Note: the PDK is modified. The flow below ran on ASAP7 with modified .lib files, in which the cells' delays, pin capacitances and power were randomly rescaled. The results are therefore not those of the original ASAP7. The other PDK files (.lef, .gds, wire RC) are unchanged.

<file path="src/rtl/temp_servo_pkg.sv">
// Shared definitions for the temperature servo blocks.
//   state_e   : PWM stage FSM encoding
//   DUTY_FULL : full-scale duty count, shared with the startup ramp
package temp_servo_pkg;

  typedef enum logic [1:0] {
    ST_OFF  = 2'd0,
    ST_LOAD = 2'd1,
    ST_RUN  = 2'd2
  } state_e;

  localparam int DUTY_FULL = 100000;

endpackage

</file>
<file path="src/rtl/temp_servo_duty_clamp.sv">
// Duty request stage: optional PID add, clamp to [0, PERIOD], minimum-pulse
// shaping, one register stage.
//   clk, rst_n      : clock, async active-low reset
//   pid_en_i        : add pid_i to prst_i when high
//   prst_i, pid_i   : signed preset and correction
//   req_o           : shaped duty request (registered)
//   sat_hi_o/lo_o   : request was clamped to PERIOD / to 0 (registered)
module temp_servo_duty_clamp
  import temp_servo_pkg::*;
#(
  parameter int SIGSIZE  = 18,
  parameter int PERIOD   = DUTY_FULL,
  parameter int MINPULSE = 100
) (
  input  logic               clk,
  input  logic               rst_n,
  input  logic               pid_en_i,
  input  logic [SIGSIZE-1:0] prst_i,
  input  logic [SIGSIZE-1:0] pid_i,
  output logic [SIGSIZE-1:0] req_o,
  output logic               sat_hi_o,
  output logic               sat_lo_o
);

  localparam logic signed [SIGSIZE:0] ZERO_S = '0;
  localparam logic signed [SIGSIZE:0] PER_S  = (SIGSIZE+1)'(PERIOD);
  localparam logic signed [SIGSIZE:0] MIN_S  = (SIGSIZE+1)'(MINPULSE);
  localparam logic signed [SIGSIZE:0] TOP_S  = (SIGSIZE+1)'(PERIOD - MINPULSE);

  logic signed [SIGSIZE:0] sum;
  logic signed [SIGSIZE:0] clamped;
  logic signed [SIGSIZE:0] shaped;
  logic [SIGSIZE-1:0]      req_d, req_q;
  logic                    sat_hi_d, sat_hi_q;
  logic                    sat_lo_d, sat_lo_q;

  // One extra bit of headroom means the add can never wrap.
  always_comb begin
    sum = $signed({prst_i[SIGSIZE-1], prst_i});
    if (pid_en_i) sum = sum + $signed({pid_i[SIGSIZE-1], pid_i});

    sat_lo_d = sum[SIGSIZE];
    sat_hi_d = !sat_lo_d && (sum > PER_S);

    if (sat_lo_d)      clamped = ZERO_S;
    else if (sat_hi_d) clamped = PER_S;
    else               clamped = sum;

    // Pulses shorter than MINPULSE (high or low) are squeezed out.
    shaped = clamped;
    if ((clamped > ZERO_S) && (clamped < MIN_S))      shaped = ZERO_S;
    else if ((clamped > TOP_S) && (clamped < PER_S))  shaped = PER_S;

    req_d = shaped[SIGSIZE-1:0];
  end

  always_ff @(posedge clk or negedge rst_n) begin
    if (!rst_n) begin
      req_q    <= '0;
      sat_hi_q <= 1'b0;
      sat_lo_q <= 1'b0;
    end else begin
      req_q    <= req_d;
      sat_hi_q <= sat_hi_d;
      sat_lo_q <= sat_lo_d;
    end
  end

  assign req_o    = req_q;
  assign sat_hi_o = sat_hi_q;
  assign sat_lo_o = sat_lo_q;

endmodule

</file>
<file path="src/rtl/temp_servo_pwm.sv">
// Heater PWM output stage. Duty requests are double-buffered into a shadow
// register that only updates at period boundaries, so pwm is glitch-free.
//   clk, rst_n     : clock, async active-low reset
//   on             : servo enable; low forces OFF immediately on next edge
//   PID_EN         : add pid_out to prst
//   prst, pid_out  : signed preset / correction
//   pwm            : heater drive
//   duty_applied   : shadow duty in use this period
//   period_strobe  : high in the cycle cnt == 0 while running
//   sat_hi, sat_lo : request clamp flags
//
// state   | meaning
// --------+---------------------------------------------------
// ST_OFF  | idle, cnt/shadow/pwm held at 0, wait for on
// ST_LOAD | one cycle: load shadow from req, clear cnt
// ST_RUN  | count 0..PERIOD-1, reload shadow at each wrap
module temp_servo_pwm
  import temp_servo_pkg::*;
#(
  parameter int SIGSIZE  = 18,
  parameter int PERIOD   = DUTY_FULL,
  parameter int MINPULSE = 100,
  parameter int CNTW     = $clog2(PERIOD)
) (
  input  logic               clk,
  input  logic               rst_n,
  input  logic               on,
  input  logic               PID_EN,
  input  logic [SIGSIZE-1:0] prst,
  input  logic [SIGSIZE-1:0] pid_out,
  output logic               pwm,
  output logic [SIGSIZE-1:0] duty_applied,
  output logic               period_strobe,
  output logic               sat_hi,
  output logic               sat_lo
);

  localparam logic [CNTW-1:0] CNT_LAST = CNTW'(PERIOD - 1);

  state_e             state_q;
  logic [CNTW-1:0]    cnt_q;
  logic [SIGSIZE-1:0] shadow_q;
  logic [SIGSIZE-1:0] req;
  logic               pwm_q;
  logic               strobe_q;

  temp_servo_duty_clamp #(
    .SIGSIZE  (SIGSIZE),
    .PERIOD   (PERIOD),
    .MINPULSE (MINPULSE)
  ) u_clamp (
    .clk      (clk),
    .rst_n    (rst_n),
    .pid_en_i (PID_EN),
    .prst_i   (prst),
    .pid_i    (pid_out),
    .req_o    (req),
    .sat_hi_o (sat_hi),
    .sat_lo_o (sat_lo)
  );

  always_ff @(posedge clk or negedge rst_n) begin
    if (!rst_n) begin
      state_q  <= ST_OFF;
      cnt_q    <= '0;
      shadow_q <= '0;
      pwm_q    <= 1'b0;
      strobe_q <= 1'b0;
    end else if (!on) begin
      // Safety: abandon the current pulse, wrap reload is also suppressed.
      state_q  <= ST_OFF;
      cnt_q    <= '0;
      shadow_q <= '0;
      pwm_q    <= 1'b0;
      strobe_q <= 1'b0;
    end else begin
      case (state_q)
        ST_OFF: begin
          state_q  <= ST_LOAD;
          cnt_q    <= '0;
          shadow_q <= '0;
          pwm_q    <= 1'b0;
          strobe_q <= 1'b0;
        end
        ST_LOAD: begin
          state_q  <= ST_RUN;
          cnt_q    <= '0;
          shadow_q <= req;
          pwm_q    <= 1'b0;
          strobe_q <= 1'b1;
        end
        ST_RUN: begin
          // Compare uses the current cnt/shadow pair, so the last clock of a
          // full-duty period stays high across the wrap.
          pwm_q <= (SIGSIZE'(cnt_q) < shadow_q);
          if (cnt_q == CNT_LAST) begin
            cnt_q    <= '0;
            shadow_q <= req;
            strobe_q <= 1'b1;
          end else begin
            cnt_q    <= cnt_q + 1'b1;
            strobe_q <= 1'b0;
          end
        end
        default: begin
          state_q  <= ST_OFF;
          cnt_q    <= '0;
          shadow_q <= '0;
          pwm_q    <= 1'b0;
          strobe_q <= 1'b0;
        end
      endcase
    end
  end

  assign pwm           = pwm_q;
  assign duty_applied  = shadow_q;
  assign period_strobe = strobe_q;

endmodule

</file>
<file path="config.mk">
export PLATFORM = asap7
export DESIGN_NAME = temp_servo_pwm
export DESIGN_NICKNAME = d
export VERILOG_FILES = /design/src/rtl/temp_servo_pkg.sv /design/src/rtl/temp_servo_duty_clamp.sv /design/src/rtl/temp_servo_pwm.sv
export SDC_FILE = /design/constraint.sdc
export NUM_CORES = 1
export LEC_CHECK = 0
export BUFFER_PORTS_ARGS = -buffer_cell BUFx2_ASAP7_75t_R
export CAP_MARGIN = 20
export CORE_ASPECT_RATIO = 0.75
export CORE_UTILIZATION = 53
export CORNER = TC
export CTS_CLUSTER_SIZE = 14
export DETAILED_ROUTE_END_ITERATION = 8
export PLACE_DENSITY = 0.83
export RECOVER_POWER = 100
export SETUP_SLACK_MARGIN = 20.0
export SYNTH_ARGS = -nofsm -noshare
export SYNTH_HDL_FRONTEND = slang
export SYNTH_HIERARCHICAL = 1
export SYNTH_MINIMUM_KEEP_SIZE = 0
export SYNTH_SLANG_ARGS = --single-unit
export TC_NLDM_LIB_FILES = /design/modified/asap7sc7p5t_AO_RVT_TT_nldm_211120.lib /design/modified/asap7sc7p5t_INVBUF_RVT_TT_nldm_220122.lib /design/modified/asap7sc7p5t_OA_RVT_TT_nldm_211120.lib /design/modified/asap7sc7p5t_SIMPLE_RVT_TT_nldm_211120.lib /design/modified/asap7sc7p5t_SEQ_RVT_TT_nldm_220123.lib
</file>
<file path="constraint.sdc">
# times in ps, capacitances in fF
create_clock -name clk -period 838 [get_ports clk]
set_input_delay 167.6 -clock clk [delete_from_list [all_inputs] [get_ports clk]]
set_output_delay 167.6 -clock clk [all_outputs]
set_load 3 [all_outputs]
</file>
<file path="asap7_excerpts/config.mk">
# Excerpt of asap7/config.mk
# The design's config.mk overrides what is set with ?=.
export DONT_USE_CELLS          = *x1p*_ASAP7* *xp*_ASAP7*
export DONT_USE_CELLS          += SDF* ICG*
export PLACE_DENSITY ?= 0.60
export MIN_ROUTING_LAYER       ?= M2
export MIN_CLK_ROUTING_LAYER   ?= M4
export MAX_ROUTING_LAYER       ?= M7
</file>
<file path="asap7_excerpts/tech.lef">
# Excerpt of asap7/lef/asap7_tech_1x_201209.lef
LAYER M2
  TYPE ROUTING ;
  DIRECTION HORIZONTAL ;
  WIDTH 0.018 ;
  PITCH 0.045 0.036 ;
END M2
LAYER M3
  TYPE ROUTING ;
  DIRECTION VERTICAL ;
  PITCH 0.036 ;
  WIDTH 0.018 ;
END M3
LAYER M4
  TYPE ROUTING ;
  DIRECTION HORIZONTAL ;
  PITCH 0.048 ;
  WIDTH 0.024 ;
END M4
LAYER M5
  TYPE ROUTING ;
  DIRECTION VERTICAL ;
  PITCH 0.048 ;
  WIDTH 0.024 ;
END M5
LAYER M6
  TYPE ROUTING ;
  DIRECTION HORIZONTAL ;
  PITCH 0.064 ;
  WIDTH 0.032 ;
END M6
LAYER M7
  TYPE ROUTING ;
  DIRECTION VERTICAL ;
  PITCH 0.064 ;
  WIDTH 0.032 ;
  TYPE ROUTING ;
  DIRECTION VERTICAL ;
END M7
# Excerpt of asap7/lef/asap7sc7p5t_28_R_1x_220121a.lef
SITE asap7sc7p5t
  CLASS CORE ;
  SIZE 0.054 BY 0.270 ;
END asap7sc7p5t
</file>
<file path="asap7_excerpts/setRC.tcl">
# Excerpt of asap7/setRC.tcl
# Resistance in kohm and capacitance in fF, per um of wire. Final timing uses extracted values instead.
set_layer_rc -layer M2 -resistance 4.62311E-02 -capacitance 1.84542E-01
set_layer_rc -layer M3 -resistance 3.63251E-02 -capacitance 1.53955E-01
set_layer_rc -layer M4 -resistance 2.03083E-02 -capacitance 1.89434E-01
set_layer_rc -layer M5 -resistance 1.93005E-02 -capacitance 1.71593E-01
set_layer_rc -layer M6 -resistance 1.18619E-02 -capacitance 1.76146E-01
set_layer_rc -layer M7 -resistance 1.25311E-02 -capacitance 1.47030E-01
set_wire_rc -signal -resistance 3.23151E-02 -capacitance 1.73323E-01
set_wire_rc -clock -resistance 5.13971E-02 -capacitance 1.44549E-01
</file>
<file path="asap7_excerpts/modified/cells.lib">
/* Modified .lib (not the original ASAP7 values) */
/* An excerpt, not the whole library; the values are the modified ones that the flow read. Cells:
   for some kinds of gate, the type with the most instances after synthesis (run 1). It also covers
   part of the worst setup path after synthesis (run 1). Some of that path's arcs have their delay
   table, with only the index points near the path's slews and loads. Of an arc's conditions, only
   those that set its delay on the path are kept. Further tables are examples, with their first few
   index points only. All files have the units and conditions of the first. Everything else is left
   out. */
/* /design/modified/asap7sc7p5t_AO_RVT_TT_nldm_211120.lib (modified) */
library (asap7sc7p5t_AO_RVT_TT_nldm_211120) {
  delay_model : table_lookup;
  capacitive_load_unit (1,ff);
  leakage_power_unit : "1pW";
  time_unit : "1ps";
  voltage_unit : "1V";
  nom_voltage : 0.7;
  lu_table_template (delay_template_7x7_x1) {
    variable_1 : input_net_transition;
    variable_2 : total_output_net_capacitance;
  }
  cell (AO21x1_ASAP7_75t_R) {
    area : 0.08748;
    leakage_power () {
      value : 309.399;
    }
    pin (Y) {
      direction : output;
      function : "(A1 * A2) + (B)";
      max_capacitance : 46.08;
    }
    pin (A1) {
      direction : input;
      capacitance : 0.539344;
      rise_capacitance : 0.539344;
      fall_capacitance : 0.531055;
    }
    pin (A2) {
      direction : input;
      capacitance : 0.552919;
      rise_capacitance : 0.552919;
      fall_capacitance : 0.552522;
    }
    pin (B) {
      direction : input;
      capacitance : 0.553615;
      rise_capacitance : 0.547575;
      fall_capacitance : 0.553615;
    }
  }
  cell (AO221x2_ASAP7_75t_R) {
    area : 0.16038;
    pin (Y) {
      direction : output;
      function : "(A1 * A2) + (B1 * B2) + (C)";
      max_capacitance : 92.16;
      timing () {
        related_pin : "A2";
        timing_sense : positive_unate;
        timing_type : combinational;
        when : "(A1 * B1 * !B2 * !C)";
        cell_fall (delay_template_7x7_x1) {
          index_1 ("5, 10, 20");
          index_2 ("2.88, 5.76");
          values ( \
            "36.9074, 43.0129", \
            "38.1321, 44.2082", \
            "40.1873, 46.3083" \
          );
        }
      }
    }
    pin (A1) {
      direction : input;
      capacitance : 0.457209;
      rise_capacitance : 0.450465;
      fall_capacitance : 0.457209;
    }
    pin (A2) {
      direction : input;
      capacitance : 0.42402;
      rise_capacitance : 0.422091;
      fall_capacitance : 0.42402;
    }
    pin (B1) {
      direction : input;
      capacitance : 0.502032;
      rise_capacitance : 0.501849;
      fall_capacitance : 0.502032;
    }
    pin (B2) {
      direction : input;
      capacitance : 0.470175;
      rise_capacitance : 0.470175;
      fall_capacitance : 0.464829;
    }
    pin (C) {
      direction : input;
      capacitance : 0.466845;
      rise_capacitance : 0.460466;
      fall_capacitance : 0.466845;
    }
  }
}
/* /design/modified/asap7sc7p5t_INVBUF_RVT_TT_nldm_220122.lib (modified) */
library (asap7sc7p5t_INVBUF_RVT_TT_nldm_211120) {
  lu_table_template (delay_template_7x7_x1) {
    variable_1 : input_net_transition;
    variable_2 : total_output_net_capacitance;
  }
  power_lut_template (power_template_7x7_x1) {
    variable_1 : input_transition_time;
    variable_2 : total_output_net_capacitance;
  }
  cell (BUFx2_ASAP7_75t_R) {
    area : 0.0729;
    leakage_power () {
      value : 238.745;
    }
    pin (Y) {
      direction : output;
      function : "A";
      max_capacitance : 92.16;
    }
    pin (A) {
      direction : input;
      capacitance : 0.566336;
      rise_capacitance : 0.566336;
      fall_capacitance : 0.566284;
    }
  }
  cell (BUFx6f_ASAP7_75t_R) {
    area : 0.1458;
    pin (Y) {
      direction : output;
      function : "A";
      max_capacitance : 184.32;
      timing () {
        related_pin : "A";
        timing_sense : positive_unate;
        timing_type : combinational;
        cell_fall (delay_template_7x7_x1) {
          index_1 ("5, 10");
          index_2 ("2.88, 5.76");
          values ( \
            "14.7459, 16.837", \
            "16.4478, 18.5407" \
          );
        }
      }
    }
    pin (A) {
      direction : input;
      capacitance : 1.27504;
      rise_capacitance : 1.27379;
      fall_capacitance : 1.27504;
    }
  }
  cell (INVx1_ASAP7_75t_R) {
    area : 0.04374;
    leakage_power () {
      value : 140.687;
    }
    pin (Y) {
      direction : output;
      function : "!A";
      max_capacitance : 46.08;
      timing () {
        related_pin : "A";
        timing_sense : negative_unate;
        timing_type : combinational;
        cell_rise (delay_template_7x7_x1) {
          index_1 ("5, 10, 20, 40, 80");
          index_2 ("0.72, 1.44");
          values ( \
            "5.45665, 7.77459", \
            "6.87249, 9.17656", \
            "9.15863, 12.0622", \
            "12.395, 16.3519", \
            "16.6562, 22.2174" \
          );
        }
      }
      internal_power () {
        related_pin : "A";
        rise_power (power_template_7x7_x1) {
          index_1 ("5, 10");
          index_2 ("0.72, 1.44");
          values ( \
            "0.104555, 0.107291", \
            "0.0999638, 0.102545" \
          );
        }
      }
    }
    pin (A) {
      direction : input;
      capacitance : 0.508341;
      rise_capacitance : 0.508341;
      fall_capacitance : 0.508111;
    }
  }
}
/* /design/modified/asap7sc7p5t_OA_RVT_TT_nldm_211120.lib (modified) */
library (asap7sc7p5t_OA_RVT_TT_nldm_211120) {
  lu_table_template (delay_template_7x7_x1) {
    variable_1 : input_net_transition;
    variable_2 : total_output_net_capacitance;
  }
  cell (OA211x2_ASAP7_75t_R) {
    area : 0.11664;
    pin (Y) {
      direction : output;
      function : "(A1 * B * C) + (A2 * B * C)";
      max_capacitance : 92.16;
      timing () {
        related_pin : "B";
        timing_sense : positive_unate;
        timing_type : combinational;
        when : "(A1 * A2 * C)";
        cell_fall (delay_template_7x7_x1) {
          index_1 ("10, 20, 40");
          index_2 ("1.44, 2.88");
          values ( \
            "28.7316, 31.8849", \
            "31.3059, 34.444", \
            "37.2277, 40.3243" \
          );
        }
      }
    }
    pin (A1) {
      direction : input;
      capacitance : 0.536901;
      rise_capacitance : 0.531435;
      fall_capacitance : 0.536901;
    }
    pin (A2) {
      direction : input;
      capacitance : 0.568599;
      rise_capacitance : 0.568316;
      fall_capacitance : 0.568599;
    }
    pin (B) {
      direction : input;
      capacitance : 0.433193;
      rise_capacitance : 0.433193;
      fall_capacitance : 0.426304;
    }
    pin (C) {
      direction : input;
      capacitance : 0.444899;
      rise_capacitance : 0.444899;
      fall_capacitance : 0.435442;
    }
  }
  cell (OA21x2_ASAP7_75t_R) {
    area : 0.10206;
    leakage_power () {
      value : 352.088;
    }
    pin (Y) {
      direction : output;
      function : "(A1 * B) + (A2 * B)";
      max_capacitance : 92.16;
    }
    pin (A1) {
      direction : input;
      capacitance : 0.610152;
      rise_capacitance : 0.601859;
      fall_capacitance : 0.610152;
    }
    pin (A2) {
      direction : input;
      capacitance : 0.64338;
      rise_capacitance : 0.642316;
      fall_capacitance : 0.64338;
    }
    pin (B) {
      direction : input;
      capacitance : 0.629919;
      rise_capacitance : 0.629919;
      fall_capacitance : 0.621622;
    }
  }
}
/* /design/modified/asap7sc7p5t_SIMPLE_RVT_TT_nldm_211120.lib (modified) */
library (asap7sc7p5t_SIMPLE_RVT_TT_nldm_211120) {
  lu_table_template (delay_template_7x7_x1) {
    variable_1 : input_net_transition;
    variable_2 : total_output_net_capacitance;
  }
  power_lut_template (power_template_7x7_x1) {
    variable_1 : input_transition_time;
    variable_2 : total_output_net_capacitance;
  }
  cell (AND2x2_ASAP7_75t_R) {
    area : 0.08748;
    leakage_power () {
      value : 405.92;
    }
    pin (Y) {
      direction : output;
      function : "(A * B)";
      max_capacitance : 92.16;
      internal_power () {
        related_pin : "B";
        rise_power (power_template_7x7_x1) {
          index_1 ("5, 10");
          index_2 ("1.44, 2.88, 5.76");
          values ( \
            "0.203113, 0.212308, 0.221724", \
            "0.199189, 0.208284, 0.217915" \
          );
        }
      }
    }
    pin (A) {
      direction : input;
      capacitance : 0.473659;
      rise_capacitance : 0.473659;
      fall_capacitance : 0.460701;
    }
    pin (B) {
      direction : input;
      capacitance : 0.515796;
      rise_capacitance : 0.515504;
      fall_capacitance : 0.515796;
    }
  }
  cell (AND3x1_ASAP7_75t_R) {
    area : 0.08748;
    pin (Y) {
      direction : output;
      function : "(A * B * C)";
      max_capacitance : 46.08;
      timing () {
        related_pin : "B";
        timing_sense : positive_unate;
        timing_type : combinational;
        cell_rise (delay_template_7x7_x1) {
          index_1 ("5, 10, 20, 40");
          index_2 ("1.44, 2.88, 5.76");
          values ( \
            "17.626, 21.8944, 29.6881", \
            "18.3739, 22.6326, 30.4382", \
            "19.8525, 24.1052, 31.9029", \
            "22.5066, 26.8241, 34.6686" \
          );
        }
      }
    }
    pin (A) {
      direction : input;
      capacitance : 0.57796;
      rise_capacitance : 0.57732;
      fall_capacitance : 0.57796;
    }
    pin (B) {
      direction : input;
      capacitance : 0.541955;
      rise_capacitance : 0.541955;
      fall_capacitance : 0.530279;
    }
    pin (C) {
      direction : input;
      capacitance : 0.541244;
      rise_capacitance : 0.541244;
      fall_capacitance : 0.528491;
    }
  }
  cell (FAx1_ASAP7_75t_R) {
    area : 0.20412;
    pin (CON) {
      direction : output;
      function : "(!A * !B) + (!A * !CI) + (!B * !CI)";
      max_capacitance : 46.08;
    }
    pin (SN) {
      direction : output;
      function : "(A * B * !CI) + (A * !B * CI) + (!A * B * CI) + (!A * !B * !CI)";
      max_capacitance : 46.08;
      timing () {
        related_pin : "CI";
        timing_sense : non_unate;
        timing_type : combinational;
        cell_fall (delay_template_7x7_x1) {
          index_1 ("10, 20");
          index_2 ("1.44, 2.88");
          values ( \
            "50.2634, 76.6334", \
            "53.057, 79.7816" \
          );
        }
      }
    }
    pin (A) {
      direction : input;
      capacitance : 1.42503;
      rise_capacitance : 1.42217;
      fall_capacitance : 1.42503;
    }
    pin (B) {
      direction : input;
      capacitance : 1.55743;
      rise_capacitance : 1.55677;
      fall_capacitance : 1.55743;
    }
    pin (CI) {
      direction : input;
      capacitance : 1.16568;
      rise_capacitance : 1.16399;
      fall_capacitance : 1.16568;
    }
  }
  cell (MAJx2_ASAP7_75t_R) {
    area : 0.13122;
    leakage_power () {
      value : 403.114;
    }
    pin (Y) {
      direction : output;
      function : "(A * B) + (A * C) + (B * C)";
      max_capacitance : 92.16;
    }
    pin (A) {
      direction : input;
      capacitance : 0.466142;
      rise_capacitance : 0.465858;
      fall_capacitance : 0.466142;
    }
    pin (B) {
      direction : input;
      capacitance : 0.879614;
      rise_capacitance : 0.872641;
      fall_capacitance : 0.879614;
    }
    pin (C) {
      direction : input;
      capacitance : 0.748028;
      rise_capacitance : 0.748028;
      fall_capacitance : 0.747379;
    }
  }
  cell (NAND2x1_ASAP7_75t_R) {
    area : 0.08748;
    leakage_power () {
      value : 247.248;
    }
    pin (Y) {
      direction : output;
      function : "(!A) + (!B)";
      max_capacitance : 46.08;
      timing () {
        related_pin : "A";
        timing_sense : negative_unate;
        timing_type : combinational;
        cell_rise (delay_template_7x7_x1) {
          index_1 ("5, 10, 20");
          index_2 ("0.72, 1.44");
          values ( \
            "6.4338, 8.27161", \
            "7.49735, 9.39548", \
            "9.76543, 11.6278" \
          );
        }
      }
    }
    pin (A) {
      direction : input;
      capacitance : 0.930772;
      rise_capacitance : 0.930772;
      fall_capacitance : 0.896733;
    }
    pin (B) {
      direction : input;
      capacitance : 0.930911;
      rise_capacitance : 0.929512;
      fall_capacitance : 0.930911;
    }
  }
  cell (NOR2x1_ASAP7_75t_R) {
    area : 0.08748;
    leakage_power () {
      value : 128.839;
    }
    pin (Y) {
      direction : output;
      function : "(!A * !B)";
      max_capacitance : 46.08;
      timing () {
        related_pin : "A";
        timing_sense : negative_unate;
        timing_type : combinational;
        cell_rise (delay_template_7x7_x1) {
          index_1 ("5, 10");
          index_2 ("0.72, 1.44");
          values ( \
            "7.31197, 9.52236", \
            "8.49657, 10.7244" \
          );
        }
      }
    }
    pin (A) {
      direction : input;
      capacitance : 0.911238;
      rise_capacitance : 0.877006;
      fall_capacitance : 0.911238;
    }
    pin (B) {
      direction : input;
      capacitance : 0.925634;
      rise_capacitance : 0.925634;
      fall_capacitance : 0.923386;
    }
  }
  cell (OR3x1_ASAP7_75t_R) {
    area : 0.08748;
    leakage_power () {
      value : 255.857;
    }
    pin (Y) {
      direction : output;
      function : "(A) + (B) + (C)";
      max_capacitance : 46.08;
    }
    pin (A) {
      direction : input;
      capacitance : 0.66249;
      rise_capacitance : 0.66249;
      fall_capacitance : 0.660141;
    }
    pin (B) {
      direction : input;
      capacitance : 0.619429;
      rise_capacitance : 0.606752;
      fall_capacitance : 0.619429;
    }
    pin (C) {
      direction : input;
      capacitance : 0.61975;
      rise_capacitance : 0.60589;
      fall_capacitance : 0.61975;
    }
  }
  cell (OR5x1_ASAP7_75t_R) {
    area : 0.11664;
    pin (Y) {
      direction : output;
      function : "(A) + (B) + (C) + (D) + (E)";
      max_capacitance : 46.08;
      timing () {
        related_pin : "D";
        timing_sense : positive_unate;
        timing_type : combinational;
        cell_fall (delay_template_7x7_x1) {
          index_1 ("5, 10");
          index_2 ("1.44, 2.88");
          values ( \
            "51.6721, 59.3202", \
            "52.8881, 60.5047" \
          );
        }
      }
    }
    pin (A) {
      direction : input;
      capacitance : 0.57866;
      rise_capacitance : 0.57866;
      fall_capacitance : 0.577133;
    }
    pin (B) {
      direction : input;
      capacitance : 0.526027;
      rise_capacitance : 0.513135;
      fall_capacitance : 0.526027;
    }
    pin (C) {
      direction : input;
      capacitance : 0.524167;
      rise_capacitance : 0.510905;
      fall_capacitance : 0.524167;
    }
    pin (D) {
      direction : input;
      capacitance : 0.524872;
      rise_capacitance : 0.511886;
      fall_capacitance : 0.524872;
    }
    pin (E) {
      direction : input;
      capacitance : 0.566657;
      rise_capacitance : 0.55273;
      fall_capacitance : 0.566657;
    }
  }
  cell (TIEHIx1_ASAP7_75t_R) {
    area : 0.04374;
    leakage_power () {
      value : 1.62214;
    }
    pin (H) {
      direction : output;
      function : "1";
    }
  }
  cell (XNOR2x2_ASAP7_75t_R) {
    area : 0.16038;
    leakage_power () {
      value : 404.478;
    }
    pin (Y) {
      direction : output;
      function : "(A * B) + (!A * !B)";
      max_capacitance : 92.16;
      timing () {
        related_pin : "A";
        timing_sense : positive_unate;
        timing_type : combinational;
        when : "B";
        cell_rise (delay_template_7x7_x1) {
          index_1 ("5, 10");
          index_2 ("1.44, 2.88");
          values ( \
            "12.2893, 14.3633", \
            "12.9372, 15.0109" \
          );
        }
      }
    }
    pin (A) {
      direction : input;
      capacitance : 0.729491;
      rise_capacitance : 0.726295;
      fall_capacitance : 0.729491;
    }
    pin (B) {
      direction : input;
      capacitance : 0.705261;
      rise_capacitance : 0.705261;
      fall_capacitance : 0.626827;
    }
  }
}
/* /design/modified/asap7sc7p5t_SEQ_RVT_TT_nldm_220123.lib (modified) */
library (asap7sc7p5t_SEQ_RVT_TT_nldm_220123) {
  lu_table_template (delay_template_7x7) {
    variable_1 : input_net_transition;
    variable_2 : total_output_net_capacitance;
  }
  power_lut_template (passive_power_template_7x1) {
    variable_1 : input_transition_time;
  }
  cell (DFFASRHQNx1_ASAP7_75t_R) {
    area : 0.37908;
    leakage_power () {
      value : 499.2;
    }
    pin (QN) {
      direction : output;
      function : "IQN";
      max_capacitance : 46.08;
      timing () {
        related_pin : "CLK";
        timing_sense : non_unate;
        timing_type : rising_edge;
        cell_rise (delay_template_7x7) {
          index_1 ("5, 10");
          index_2 ("0.72, 1.44");
          values ( \
            "28.2073, 31.0599", \
            "29.1559, 32.0076" \
          );
        }
      }
    }
    pin (CLK) {
      direction : input;
      capacitance : 0.462899;
      rise_capacitance : 0.462899;
      fall_capacitance : 0.461096;
      internal_power () {
        when : "(!D * !RESETN * !SETN * !QN)";
        rise_power (passive_power_template_7x1) {
          index_1 ("5, 10");
          values ( \
            "0.355129, 0.351264" \
          );
        }
      }
    }
    pin (D) {
      direction : input;
      capacitance : 0.561679;
      rise_capacitance : 0.561679;
      fall_capacitance : 0.558755;
    }
    pin (RESETN) {
      direction : input;
      capacitance : 0.73979;
      rise_capacitance : 0.73979;
      fall_capacitance : 0.737324;
    }
    pin (SETN) {
      direction : input;
      capacitance : 1.07945;
      rise_capacitance : 1.07724;
      fall_capacitance : 1.07945;
    }
    ff (IQN,IQNN) {
      clear : "!SETN";
      clocked_on : "CLK";
      next_state : "!D";
      preset : "!RESETN";
    }
  }
}
</file>
(results with the modified .lib)
# Cells and area after synthesis (run 1), for the excerpt's cell types

Instances and area:

| cell             | count | area (um2) |
|---|---|---|
| INVx1            | 81    | 3.543 |
| AND2x2           | 78    | 6.823 |
| DFFASRHQNx1      | 58    | 21.987 |
| NAND2x1          | 32    | 2.799 |
| AO21x1           | 31    | 2.712 |
| OA21x2           | 27    | 2.756 |
| AND3x1           | 26    | 2.274 |
| NOR2x1           | 21    | 1.837 |
| XNOR2x2          | 19    | 3.047 |
| OR3x1            | 19    | 1.662 |
| OA211x2          | 16    | 1.866 |
| BUFx2            | 16    | 1.166 |
| MAJx2            | 14    | 1.837 |
| OR5x1            | 7     | 0.816 |
| BUFx6f           | 3     | 0.437 |
| FAx1             | 2     | 0.408 |
| TIEHIx1          | 2     | 0.087 |
| AO221x2          | 1     | 0.160 |
| other types (24) | 159   | 22.060 |
| all cells        | 612   | 78.280 |

# Slew, load and delay along the worst setup path after synthesis (run 1)

Ideal clock, no wire load.

Path kind: input to register
Input arrival: 167.6 ps

Arcs:

| cell    | pins     | edges        | input slew (ps) | fanout | output load (fF) | cell delay (ps) |
|---|---|---|---|---|---|---|
| BUFx6f  | A to Y   | fall to fall | 0.0             | 8      | 5.71             | 15.1 |
| AND2x2  | A to Y   | fall to fall | 10.4            | 2      | 1.63             | 14.7 |
| MAJx2   | C to Y   | fall to fall | 7.0             | 4      | 3.24             | 31.1 |
| AO211x2 | B to Y   | fall to fall | 17.8            | 5      | 4.16             | 30.3 |
| AOI21x1 | A1 to Y  | fall to rise | 18.2            | 5      | 3.10             | 20.9 |
| INVx1   | A to Y   | rise to fall | 31.9            | 1      | 0.53             | 8.6 |
| AO21x1  | A1 to Y  | fall to fall | 9.1             | 1      | 0.61             | 18.8 |
| OA21x2  | A1 to Y  | fall to fall | 8.5             | 1      | 0.75             | 18.0 |
| MAJx2   | C to Y   | fall to fall | 7.1             | 1      | 0.51             | 24.7 |
| INVx1   | A to Y   | fall to rise | 8.9             | 1      | 1.16             | 8.0 |
| FAx1    | CI to SN | rise to fall | 10.4            | 3      | 1.99             | 60.5 |
| INVx1   | A to Y   | fall to rise | 45.9            | 2      | 1.08             | 15.1 |
| AND3x1  | B to Y   | rise to rise | 17.1            | 2      | 1.68             | 20.1 |
| INVx1   | A to Y   | rise to fall | 14.0            | 1      | 0.64             | 6.6 |
| OR4x1   | D to Y   | fall to fall | 6.6             | 1      | 0.53             | 37.7 |
| AND4x1  | B to Y   | fall to fall | 13.3            | 2      | 1.73             | 14.1 |
| OR5x1   | D to Y   | fall to fall | 9.9             | 2      | 1.79             | 54.7 |
| OR3x1   | C to Y   | fall to fall | 25.2            | 3      | 2.42             | 41.7 |
| AO21x1  | A2 to Y  | fall to fall | 24.4            | 2      | 1.23             | 24.5 |
| AO221x2 | A2 to Y  | fall to fall | 12.3            | 7      | 3.90             | 40.7 |
| OA211x2 | B to Y   | fall to fall | 21.2            | 1      | 0.56             | 29.7 |

Data arrival time: 703.4 ps
Data required time: 833.2 ps
Slack: 129.8 ps

(results with the modified .lib)
==> metrics.md, run 1 <==
| Metric | Value |
|---|---|
| Outcome | finished, final reports clean |
| Final non-filler cell total | 803 |
| Global route overflow | 0 |
| Worst Min Path Start | state_q[1] |
| Largest area contributor in the netlist | DFFASRHQNx1 |
| Distinct cells, synth | 42 |
| Critical Path End Type | flop |
| Vias | 6049 |
| Post-route DRC violation count | 0 |
| Worst R2R Start | cnt_q[1] |
| Post-CTS Setup Bufs | 0 |
| Routed M2 length | 569 µm |
| Pwr Total | 237 µW |
| CTS resizes | 0 |
| GR peak layer | M2 |
| Worst slew pin tran | 248 ps |
| Crit path launch | pid_out[2] |
| VDD IR max | 978 µV |
| Mapped Cells | 612 |
| TritonCTS Sinks | 58 |
| M3 WL post-DR | 728 µm |
| # diodes | 0 |
| Post-synth top area share | 28.1% |
| Worst min-delay path class | reg2reg |
| Synth area leaders | DFFASRHQNx1 (28%), AND2x2 (8.7%), INVx1 (4.5%), XNOR2x2 (3.9%), XOR2x2 (3.7%) |
| # nets final | 764 |
| Largest net degree at the start of global routing | 59 |
| M3 Usage GRT | 18.5% |
| 1st-pass router iterations | 3 |
| Seq/Total Area, Yosys | 28.1% |
| Grt M2 use | 21.9% |
| Relative slew slack | 22.4% |
| Initial Utilization | 54.6% |
| Startpoint types | input port |
| First-pass GRT wire length | 2510 µm |
| Minimum clock period | 727 ps |
| CTS tree | built |
| Synth Register Bits | 58 |
| Worst Hold Depth | 1 |
| P per Cell Area | 2700 nW/µm² |
| Clk root buf | BUFx4 |
| CTS Hold Buffers Added | 0 |
| Share of layout cells above drive strength 1 | 39.8% |
| Final Cycle Share | 86.8% |
| Routed WL | 1530 µm |
| Post-synth ARST share | 100% |
| Worst Setup Path Type | in2reg |
| Gr usage total | 9.38% |
| Initial DRC count | 186 |
| Gpl congestion | 0.580 |
| Worst-path clk slew | 18 ps |
| Global-route M4 utilization | 2.95% |
| Primary FF master, synth | DFFASRHQNx1 |
| H-tree depth | 3 |
| Required time worst endpoint | 889 ps |
| Final Slew Violations | 0 |
| Clock Latency Late Sink | 58 ps |
| Vias in the first global route | 5557 |
| Cells after DPL | 787 |
| Max_cap viols | 0 |
| Dpl hpwl | 1210 µm |
| Fin util | 61.0% |
| P&R area growth vs syn | 11.8% |
| Clk buf depth | 2 |
| Critical path fanouts, max | 8 |
| Final hold vios | 0 |
| CTS Buf Count | 9 |
| Hold WS | 34.2 ps |
| Die width | 16.0 µm |
| Detailed-route vias per instance | 7.53 |
| R2R depth | 6 |
| # setup viols final | 0 |
| Clk_skew | 3.90 ps |
| Remaining antenna violation count | 0 |
| Core Area | 143 µm² |
| Worst Path Arrival | 778 ps |
| Routed M4 length | 174 µm |
| # rows | 38 |
| Syn avg cell area | 0.128 µm² |
| Ys Warns | 33 |
| Routed len/inst | 1.90 µm |
| Leak Pwr | 0.141 µW |
| RSZ-0062 raised after global routing | false |
| Post-route setup TNS | 0 ps |
| Synth Cell Area | 78.3 µm² |
| Fmax | 1370 MHz |
| Die area | 201 µm² |
| Io pins | 62 |
| Port Buf Inserts | 61 |
| Die extent in y | 12.5 µm |
cell usage in the layout, fill, tap and decap left out, types with 15 or more instances in the layout:
master / instances
DFFASRHQNx1: 58
TIEHIx1: 58
OR3x1: 19
XNOR2x2: 19
NAND2x1: 32
NOR2x1: 21
AND4x1: 15
XOR2x2: 18
AND2x2: 78
AO21x1: 31
AOI21x1: 16
OA21x2: 27
AND3x1: 26
OA211x2: 16
INVx1: 83
AO221x1: 15
BUFx2: 61
per-layer routing:
layer | up-vias | part of all wire [%]
M1 | 2310 | -
M2 | 3261 | 37
M3 | 419 | 48
M4 | 59 | 11
M5 | 0 | 3.6
M6 | 0 | 0
M7 | - | 0
cells by family (layout without fill, tap and decap cells):
group,count (synthesis),count (layout),synth area share (%)
compound gates,157,157,25.9
xor+xnor,37,37,7.58
fa+ha+maj,16,16,2.87
buf+inv,100,159,6.57
flops,58,58,28.1
other cells,3,59,0.168
simple gates,241,241,28.8
path summary, 6_finish.rpt:
path,to,slack [ps]
hold / removal,state_q[0],34
max in group asynchronous,cnt_q[2],618
setup / recovery,u_clamp/req_o[4],111
hold reg to reg,state_q[0],34
setup reg to reg,cnt_q[16],500
min in group asynchronous,cnt_q[14],170
sequential cells by signal, indices dropped and copies added, names as in the netlist:
signal	count
pwm	1
duty_applied	18
u_clamp/req_o	17
u_clamp/sat_lo_o	1
u_clamp/sat_hi_o	1
cnt_q	17
period_strobe	1
state_q	2
cells in the mapped netlist, drive strengths merged (9+ instances only):
cell type,n
INV,81
AND2,78
DFFASRHQN,58
NAND2,32
AND3,31
AO21,31
OA21,27
NOR2,21
BUF,19
OR3,19
XNOR2,19
XOR2,18
AOI21,16
OA211,16
AND4,15
AO221,15
MAJ,14
OR2,14
OR4,11
OAI21,9
per-stage QoR:
stage | setup slack [ps] | cell area, µm²
2_1_floorplan | 130 | 80.7
3_3_place_gp | 83.3 | 85.9
3_5_place_dp | 69.3 | 85.9
4_1_cts | 125 | 87.6
5_1_grt | 101 | 87.5
6_report | 111 | 87.5
where the power goes:
| part | switching, µW | internal, µW |
|---|---|---|
| combinational | 51.2 | 40.9 |
| clock | 29.1 | 32.9 |
| sequential | 2.39 | 80.0 |
| total | 82.7 | 154 |
area by class of cell:
| cell class | instances | area (µm²) |
|---|---|---|
| fill | 724 | 56.0 |
| multi-input combinational | 451 | 51.0 |
| sequential | 58 | 22.0 |
| timing repair buffer | 62 | 4.53 |
| inverter | 81 | 3.54 |
| tie | 59 | 2.58 |
| tap | 76 | 2.22 |
| clock buffer | 12 | 1.44 |
| clock inverter | 4 | 0.233 |
worst max-delay path, cell delays in order:
cell and delay [ps]:
BUFx2 23, AO32x1 31, AO21x1 31, AO211x2 34
AOI21x1 25, INVx1 10, AO21x1 19, OA21x2 18
MAJx2 25, INVx1 8, FAx1 72, INVx1 21
AND3x1 22, INVx1 7, OR4x1 38, AND4x1 15
OR5x1 57, OR3x1 44, AO21x1 26, AO221x1 44
OA211x2 36
No activity file was read; power rests on OpenSTA's default activity.
==> run 2, diff against run 1 <==
- clock period: 838 -> 784 ps (I/O delays scaled with it)
(results with the modified .lib)
==> run 2 against run 1 <==
  * First-iteration DRC count is 14% lower
  * Sequential share of layout area hardly changed
  * Clock skew is 0.26 ps lower
  * Total power is 7.4% higher
  * Combinational power is 8.1% higher
  * Flip-flop and latch count stayed put
  * Sequential power is 6.8% higher
  * Non-clock buffer count is 1 higher
  * Cell area hardly changed
  * Via count is 1.2% higher
  * Critical endpoint unchanged
==> metrics.md, run 2 (same netlist as run 1, synthesis figures left out) <==
| Metric | Value |
|---|---|
| Die area | 201 µm² (unchanged) |
| Post-route setup TNS | 0 ps (unchanged) |
| VDD IR max | 1030 µV (was 978 µV) |
| Core Area | 143 µm² (unchanged) |
| Post-route DRC violation count | 0 (unchanged) |
| Startpoint types | input port (unchanged) |
| CTS Hold Buffers Added | 0 (unchanged) |
| Initial Utilization | 54.6% (unchanged) |
| Crit path launch | pid_out[2] (unchanged) |
| TritonCTS Sinks | 58 (unchanged) |
| Share of layout cells above drive strength 1 | 39.8% (about the same) |
| Gr usage total | 9.66% (was 9.38%) |
| Final hold vios | 0 (unchanged) |
| Crit path largest cell delay | 57 ps (was 72 ps) |
| Initial DRC count | 160 (was 186) |
| # setup viols final | 0 (unchanged) |
| Relative slew slack | 17.3% (was 22.4%) |
| P&R area growth vs syn | 11.9% (was 11.8%) |
| Final non-filler cell area | 87.6 µm² (was 87.5 µm²) |
| Hold WS | 34.1 ps (was 34.2 ps) |
| Fin util | 61.1% (was 61.0%) |
| Dpl hpwl | 1240 µm (was 1210 µm) |
| Slowest-stage cell, CP | OR5x1 (was FAx1) |
| Most frequent cells in the layout | INVx1 (83), AND2x2 (78), BUFx2 (61) (unchanged) |
| Global route overflow | 0 (unchanged) |
| Vias | 6122 (was 6049) |
| Io pins | 62 (unchanged) |
| RSZ-0062 raised after global routing | false (unchanged) |
| Clk buf depth | 2 (unchanged) |
| Worst-path clk slew | 17 ps (was 18 ps) |
| CTS Buf Count | 9 (unchanged) |
| Critical-path cell list | BUFx2 -> AO32x1 -> AO21x1 -> AO211x2 -> AOI21x1 -> INVx1 -> AO21x1 -> OA21x2 -> MAJx2 -> INVx1 -> FAx1 -> INVx1 -> AND3x1 -> INVx1 -> OR4x1 -> AND4x1 -> OR5x1 -> OR3x1 -> AO21x1 -> AO221x1 -> OA211x2 (unchanged) |
| First-pass GRT wire length | 2590 µm (was 2510 µm) |
| Clk root buf | BUFx4 (unchanged) |
| Cell Area, Placed | 86.0 µm² (was 85.9 µm²) |
| Most common cell after layout, fill and taps aside | INVx1 (unchanged) |
| Vias in the first global route | 5619 (was 5557) |
| Die width | 16.0 µm (unchanged) |
| P per Cell Area | 2900 nW/µm² (was 2700 nW/µm²) |
| Minimum clock period | 693 ps |
| Worst min-delay path class | reg2reg (unchanged) |
| Outcome | finished, final reports clean (unchanged) |
| Port Buf Inserts | 61 (unchanged) |
| Post-CTS Setup Bufs | 0 (unchanged) |
| Critical Path End Type | flop (unchanged) |
| 1st-pass router iterations | 4 (was 3) |
| Reg2reg setup slack | 448 ps (was 500 ps) |
| Largest net degree at the start of global routing | 59 (unchanged) |
| Routed len/inst | 1.95 µm (was 1.90 µm) |
| CTS tree | built (unchanged) |
| CTS resizes | 0 (unchanged) |
| Worst Setup Path Type | in2reg (unchanged) |
| Worst R2R End | cnt_q[16] (unchanged) |
| Routed WL | 1570 µm (was 1530 µm) |
| Remaining antenna violation count | 0 (unchanged) |
| Final Cycle Share | 88.4% |
| Gpl congestion | 0.584 (was 0.580) |
| # diodes | 0 (unchanged) |
| Final Slew Violations | 0 (unchanged) |
| Critical path fanouts, max | 8 (unchanged) |
| R2R depth | 6 (unchanged) |
| Required time worst endpoint | 835 ps (was 889 ps) |
| # rows | 38 (unchanged) |
| Top cell by count, worst path | INVx1 (unchanged) |
| Leak Pwr | 0.141 µW (about the same) |
| Die extent in y | 12.5 µm (unchanged) |
| Clk_skew | 3.65 ps (was 3.90 ps) |
| Max FFs per register | 18 (unchanged) |
| End point of the critical path | u_clamp/req_o[4] (unchanged) |
| Fmax | 1440 MHz |
| Max_cap viols | 0 (unchanged) |
| H-tree depth | 3 (unchanged) |
| Detailed-route vias per instance | 7.61 (was 7.53) |
| Clock Latency Late Sink | 58 ps (about the same) |
| Worst Path Arrival | 744 ps (was 778 ps) |
| Worst slew pin tran | 265 ps (was 248 ps) |
| # nets final | 765 (was 764) |
| # fillers | 750 (was 724) |
| Worst R2R Start | cnt_q[0] (was cnt_q[1]) |
==> run 2: cell count changes in the layout (fill, tap and decap cells not counted) <==
cell   before  now
BUFx3       1    2
==> run 2: critical path, delay by kind of cell <==
kind / cells / cell delay, ps
AND/OR/NAND/NOR: 5 / 177
buffers and inverters: 5 / 65
adder cells (fa/ha/maj): 2 / 76
AO/OA/AOI/OAI: 9 / 264
==> run 2: where the power goes <==
| part | internal [µW] | leakage (µW) | switching, µW |
|---|---|---|---|
| clock network | 35.1 | 0.00370 | 31.2 |
| registers | 85.5 | 0.0150 | 2.52 |
| logic | 44.1 | 0.122 | 55.4 |
| total | 165 | 0.141 | 89.1 |
==> run 2: per-stage QoR <==
stage	total power [µW]	cells	setup slack, ps
floorplan	171	668	86.6
global placement	187	788	60.0
detailed placement	189	788	51.3
CTS	253	804	106
global route	262	804	78.7
finish	254	804	91.0
==> run 2: how the worst min path moves through the flow <==
| stage | startpoint | end | slack, ps | depth (start not counted) |
|---|---|---|---|---|
| 2_1_floorplan | state_q[1] | state_q[0] | 33 | 1 |
| 3_3_place_gp | state_q[1] | state_q[0] | 33 | 1 |
| 3_5_place_dp | state_q[1] | state_q[0] | 34 | 1 |
| 4_1_cts | state_q[1] | state_q[0] | 34 | 1 |
| 5_1_grt | state_q[1] | state_q[0] | 35 | 1 |
| 6_report | state_q[1] | state_q[0] | 34 | 1 |
==> run 2: final cells by class <==
cell class | count | area, µm² | area share, %
multi-input combinational | 451 | 51.0 | 58.2
sequential | 58 | 22.0 | 25.1
timing repair buffer | 63 | 4.62 | 5.27
inverter | 81 | 3.54 | 4.04
tie | 59 | 2.58 | 2.95
tap | 76 | 2.22 | 2.53
clock buffer | 12 | 1.44 | 1.65
clock inverter | 4 | 0.233 | 0.266
==> run 2: metal layers <==
metal  global-route usage (%)  wire length, µm  vias up
M7                          0                0        -
M6                          0                0        0
M5                       2.69               54        0
M4                       2.39              164       53
M3                       19.4              759      397
M2                       22.6              591     3360
M1                          -                -     2312
==> run 3, diff against run 2 <==
- SYNTH_HIERARCHICAL: 1 -> unset
- SYNTH_MINIMUM_KEEP_SIZE: 0 -> unset
(results with the modified .lib)
==> run 3 against run 2 <==
  * Sequential share of layout area rose by 2.7 points
  * Die area fell by 11%
  * Clock power fell by 8.3%
  * Worst hold slack got worse by 3.3 ps
  * Largest cell class unchanged
  * Critical path depth fell by 2
  * Core utilization rose by 0.24 points
  * Register-to-register slack got worse by 100 ps
  * Sequential power rose by 0.9%
  * Routed wire length fell by 22%
==> metrics.md, run 3 <==
| Metric | Value |
|---|---|
| Port Buf Inserts | 60 (was 61) |
| Worst Setup Path Type | in2reg (unchanged) |
| Required time worst endpoint | 835 ps (about the same) |
| Worst Path Arrival | 647 ps (was 744 ps) |
| Final Cycle Share | 76.0% (was 88.4%) |
| Worst-path clk slew | 19 ps (was 17 ps) |
| Post-synth ARST share | 100% (unchanged) |
| Dpl hpwl | 990 µm (was 1240 µm) |
| # nets final | 684 (was 765) |
| Gpl congestion | 0.562 (was 0.584) |
| P per Cell Area | 3020 nW/µm² (was 2900 nW/µm²) |
| Die extent in y | 11.8 µm (was 12.5 µm) |
| Clock Latency Late Sink | 57 ps (was 58 ps) |
| P&R area growth vs syn | 14.2% (was 11.9%) |
| Core Area | 127 µm² (was 143 µm²) |
| 1st-pass router iterations | 4 (unchanged) |
| CTS Hold Buffers Added | 0 (unchanged) |
| TritonCTS Sinks | 57 (was 58) |
| Leak Pwr | 0.121 µW (was 0.141 µW) |
| Fin util | 61.3% (was 61.1%) |
| Minimum clock period | 596 ps (was 693 ps) |
| Routed len/inst | 1.69 µm (was 1.95 µm) |
| Distinct cells, synth | 38 (was 42) |
| Crit path largest cell delay | 47 ps (was 57 ps) |
| Clk_skew | 3.64 ps (was 3.65 ps) |
| # rows | 36 (was 38) |
| Die width | 15.1 µm (was 16.0 µm) |
| Global route overflow | 0 (unchanged) |
| Initial Utilization | 53.7% (was 54.6%) |
| Primary FF master, synth | DFFASRHQNx1 (unchanged) |
| Top cell by count, worst path | AO21x1 (was INVx1) |
| Seq/Total Area, Yosys | 31.7% (was 28.1%) |
| Synth Cell Area | 68.2 µm² (was 78.3 µm²) |
| CTS resizes | 0 (unchanged) |
| Most common cell after layout, fill and taps aside | INVx1 (unchanged) |
| # setup viols final | 0 (unchanged) |
| Hold WS | 30.8 ps (was 34.1 ps) |
| CTS tree | built (unchanged) |
| Initial DRC count | 124 (was 160) |
| Relative slew slack | 27.1% (was 17.3%) |
| Vias in the first global route | 4812 (was 5619) |
| Synth Register Bits | 57 (was 58) |
| H-tree depth | 3 (unchanged) |
| Max_cap viols | 0 (unchanged) |
| Worst min-delay path class | reg2reg (unchanged) |
| Ys Warns | 1 (was 33) |
| Post-CTS Setup Bufs | 0 (unchanged) |
| Syn avg cell area | 0.130 µm² (was 0.128 µm²) |
| Most frequent cells in the layout | INVx1 (76), BUFx2 (62), DFFASRHQNx1 (57), TIEHIx1 (57), NAND2x1 (43) (was INVx1 (83), AND2x2 (78), BUFx2 (61)) |
| Routed WL | 1220 µm (was 1570 µm) |
| Critical Path End Type | flop (unchanged) |
| # fillers | 667 (was 750) |
| # diodes | 0 (unchanged) |
| Die area | 178 µm² (was 201 µm²) |
| Clk root buf | BUFx4 (unchanged) |
| Gr usage total | 8.67% (was 9.66%) |
| Critical-path cell list | BUFx2 -> AO21x1 -> AO21x1 -> AO21x1 -> AO221x1 -> AO21x1 -> MAJx2 -> MAJx2 -> INVx1 -> FAx1 -> INVx1 -> AOI21x1 -> INVx1 -> AO21x1 -> INVx1 -> OR5x1 -> OR4x1 -> AND3x1 -> AND2x2 (was BUFx2 -> AO32x1 -> AO21x1 -> AO211x2 -> AOI21x1 -> INVx1 -> AO21x1 -> OA21x2 -> MAJx2 -> INVx1 -> FAx1 -> INVx1 -> AND3x1 -> INVx1 -> OR4x1 -> AND4x1 -> OR5x1 -> OR3x1 -> AO21x1 -> AO221x1 -> OA211x2) |
| Slowest-stage cell, CP | OR5x1 (unchanged) |
| Final Slew Violations | 0 (unchanged) |
| Post-synth top area share | 31.7% (was 28.1%) |
| Largest net degree at the start of global routing | 58 (was 59) |
| Synth area leaders | DFFASRHQNx1 (32%), NAND2x1 (5.5%), XOR2x2 (5.4%), AND2x2 (5.0%), AND3x1 (4.9%) (was DFFASRHQNx1 (28%), AND2x2 (8.7%), INVx1 (4.5%), XNOR2x2 (3.9%), XOR2x2 (3.7%)) |
| Io pins | 62 (unchanged) |
| Share of layout cells above drive strength 1 | 37.6% (was 39.8%) |
| Remaining antenna violation count | 0 (unchanged) |
| Post-route DRC violation count | 0 (unchanged) |
| Pwr Total | 235 µW (was 254 µW) |
| Mapped Cells | 526 (was 612) |
| VDD IR max | 1040 µV (was 1030 µV) |
| Clk buf depth | 2 (unchanged) |
| Outcome | finished, final reports clean (unchanged) |
| Vias | 5101 (was 6122) |
| Detailed-route vias per instance | 7.09 (was 7.61) |
| Critical path fanouts, max | 10 (was 8) |
| Startpoint types | input port (unchanged) |
| Post-route setup TNS | 0 ps (unchanged) |
| Worst slew pin tran | 233 ps (was 265 ps) |
| RSZ-0062 raised after global routing | false (unchanged) |
| Commonest cells in the netlist | INVx1 (75), DFFASRHQNx1 (57), NAND2x1 (43), AND2x2 (39), AND3x1 (38) (was INVx1 (81), AND2x2 (78), DFFASRHQNx1 (58), NAND2x1 (32), AO21x1 (31)) |
| CTS Buf Count | 9 (unchanged) |
| Largest area contributor in the netlist | DFFASRHQNx1 (unchanged) |
| First-pass GRT wire length | 2070 µm (was 2590 µm) |
| Cells after DPL | 703 (was 788) |
| Fmax | 1680 MHz (was 1440 MHz) |
| Most common cell in the synthesized netlist | INVx1 (unchanged) |
| Final hold vios | 0 (unchanged) |
| Final non-filler cell total | 719 (was 804) |
run 3: cell count changes after synthesis, sizes merged, moves of 9 or more:
cell   delta
AND2     -39
NOR2     -14
AO221    -13
AO21     -11
NAND2    +11
XNOR2    -11
OA21     -10
MAJ       +9
OA211     +9
run 3: critical path, delay by kind of cell:
| family | cells | cell delay, ps |
|---|---|---|
| AOI/OAI and AO/OA | 7 | 205 |
| and+or+nand+nor | 4 | 126 |
| adders and majority gates | 3 | 69 |
| buffers and inverters | 5 | 86 |
run 3: final timing paths:
| kind | cells after the start | slack, ps | from | endpoint |
|---|---|---|---|---|
| worst max-delay path | 19 | 188 | prst[1] | u_clamp.req_o[6] |
| worst min-delay path | 1 | 31 | state_q[1] | state_q[0] |
| worst max register to register | 11 | 347 | cnt_q[1] | cnt_q[16] |
| worst min register to register | 1 | 31 | state_q[1] | state_q[0] |
| max in group asynchronous | 1 | 579 | rst_n | duty_applied[8] |
| min in group asynchronous | 1 | 156 | rst_n | cnt_q[2] |
run 3: where the power goes:
group | total, µW | internal (µW) | switching, µW | leakage, µW
sequential | 88.8 | 85.8 | 3.03 | 0.0149
clock | 60.9 | 28.2 | 32.7 | 0.00378
combinational | 85.2 | 37.9 | 47.1 | 0.103
total | 235 | 152 | 82.8 | 0.121
run 3: cells by family (layout without fill, tap and decap cells):
| group | after synthesis | after routing | synth area share (%) |
|---|---|---|---|
| other cells | 2 | 58 | 0.128 |
| simple gates | 205 | 205 | 28.3 |
| fa+ha+maj | 25 | 25 | 5.03 |
| xor+xnor | 31 | 31 | 7.29 |
| flops | 57 | 57 | 31.7 |
| compound gates | 118 | 118 | 21.3 |
| buf+inv | 88 | 153 | 6.20 |
run 3: cell type report:
class / count / area, µm² / share of cell area [%]
Clock buffer: 10 / 1.09 / 1.40
Clock inverter: 6 / 0.481 / 0.618
Inverter: 75 / 3.28 / 4.21
Multi-Input combinational cell: 379 / 42.3 / 54.3
Sequential cell: 57 / 21.6 / 27.7
Tap cell: 72 / 2.10 / 2.70
Tie cell: 58 / 2.54 / 3.26
Timing Repair Buffer: 62 / 4.52 / 5.80
run 3: per-layer routing:
layer	part of all wire, %	wire [µm]	vias to the layer above	track usage [%]
M7	0	0	-	0
M6	0.25	3	0	0
M5	3.9	48	2	3.41
M4	9.3	113	42	2.12
M3	49	602	279	17.6
M2	37	450	2774	19.4
M1	-	-	2004	-
run 3: per-stage QoR:
step	cell area, µm²	setup slack (ps)
after detailed placement	76.7	139
after global placement	76.2	153
after CTS	78.3	195
after global routing	77.9	174
final	77.9	188
after floorplan	70.6	196
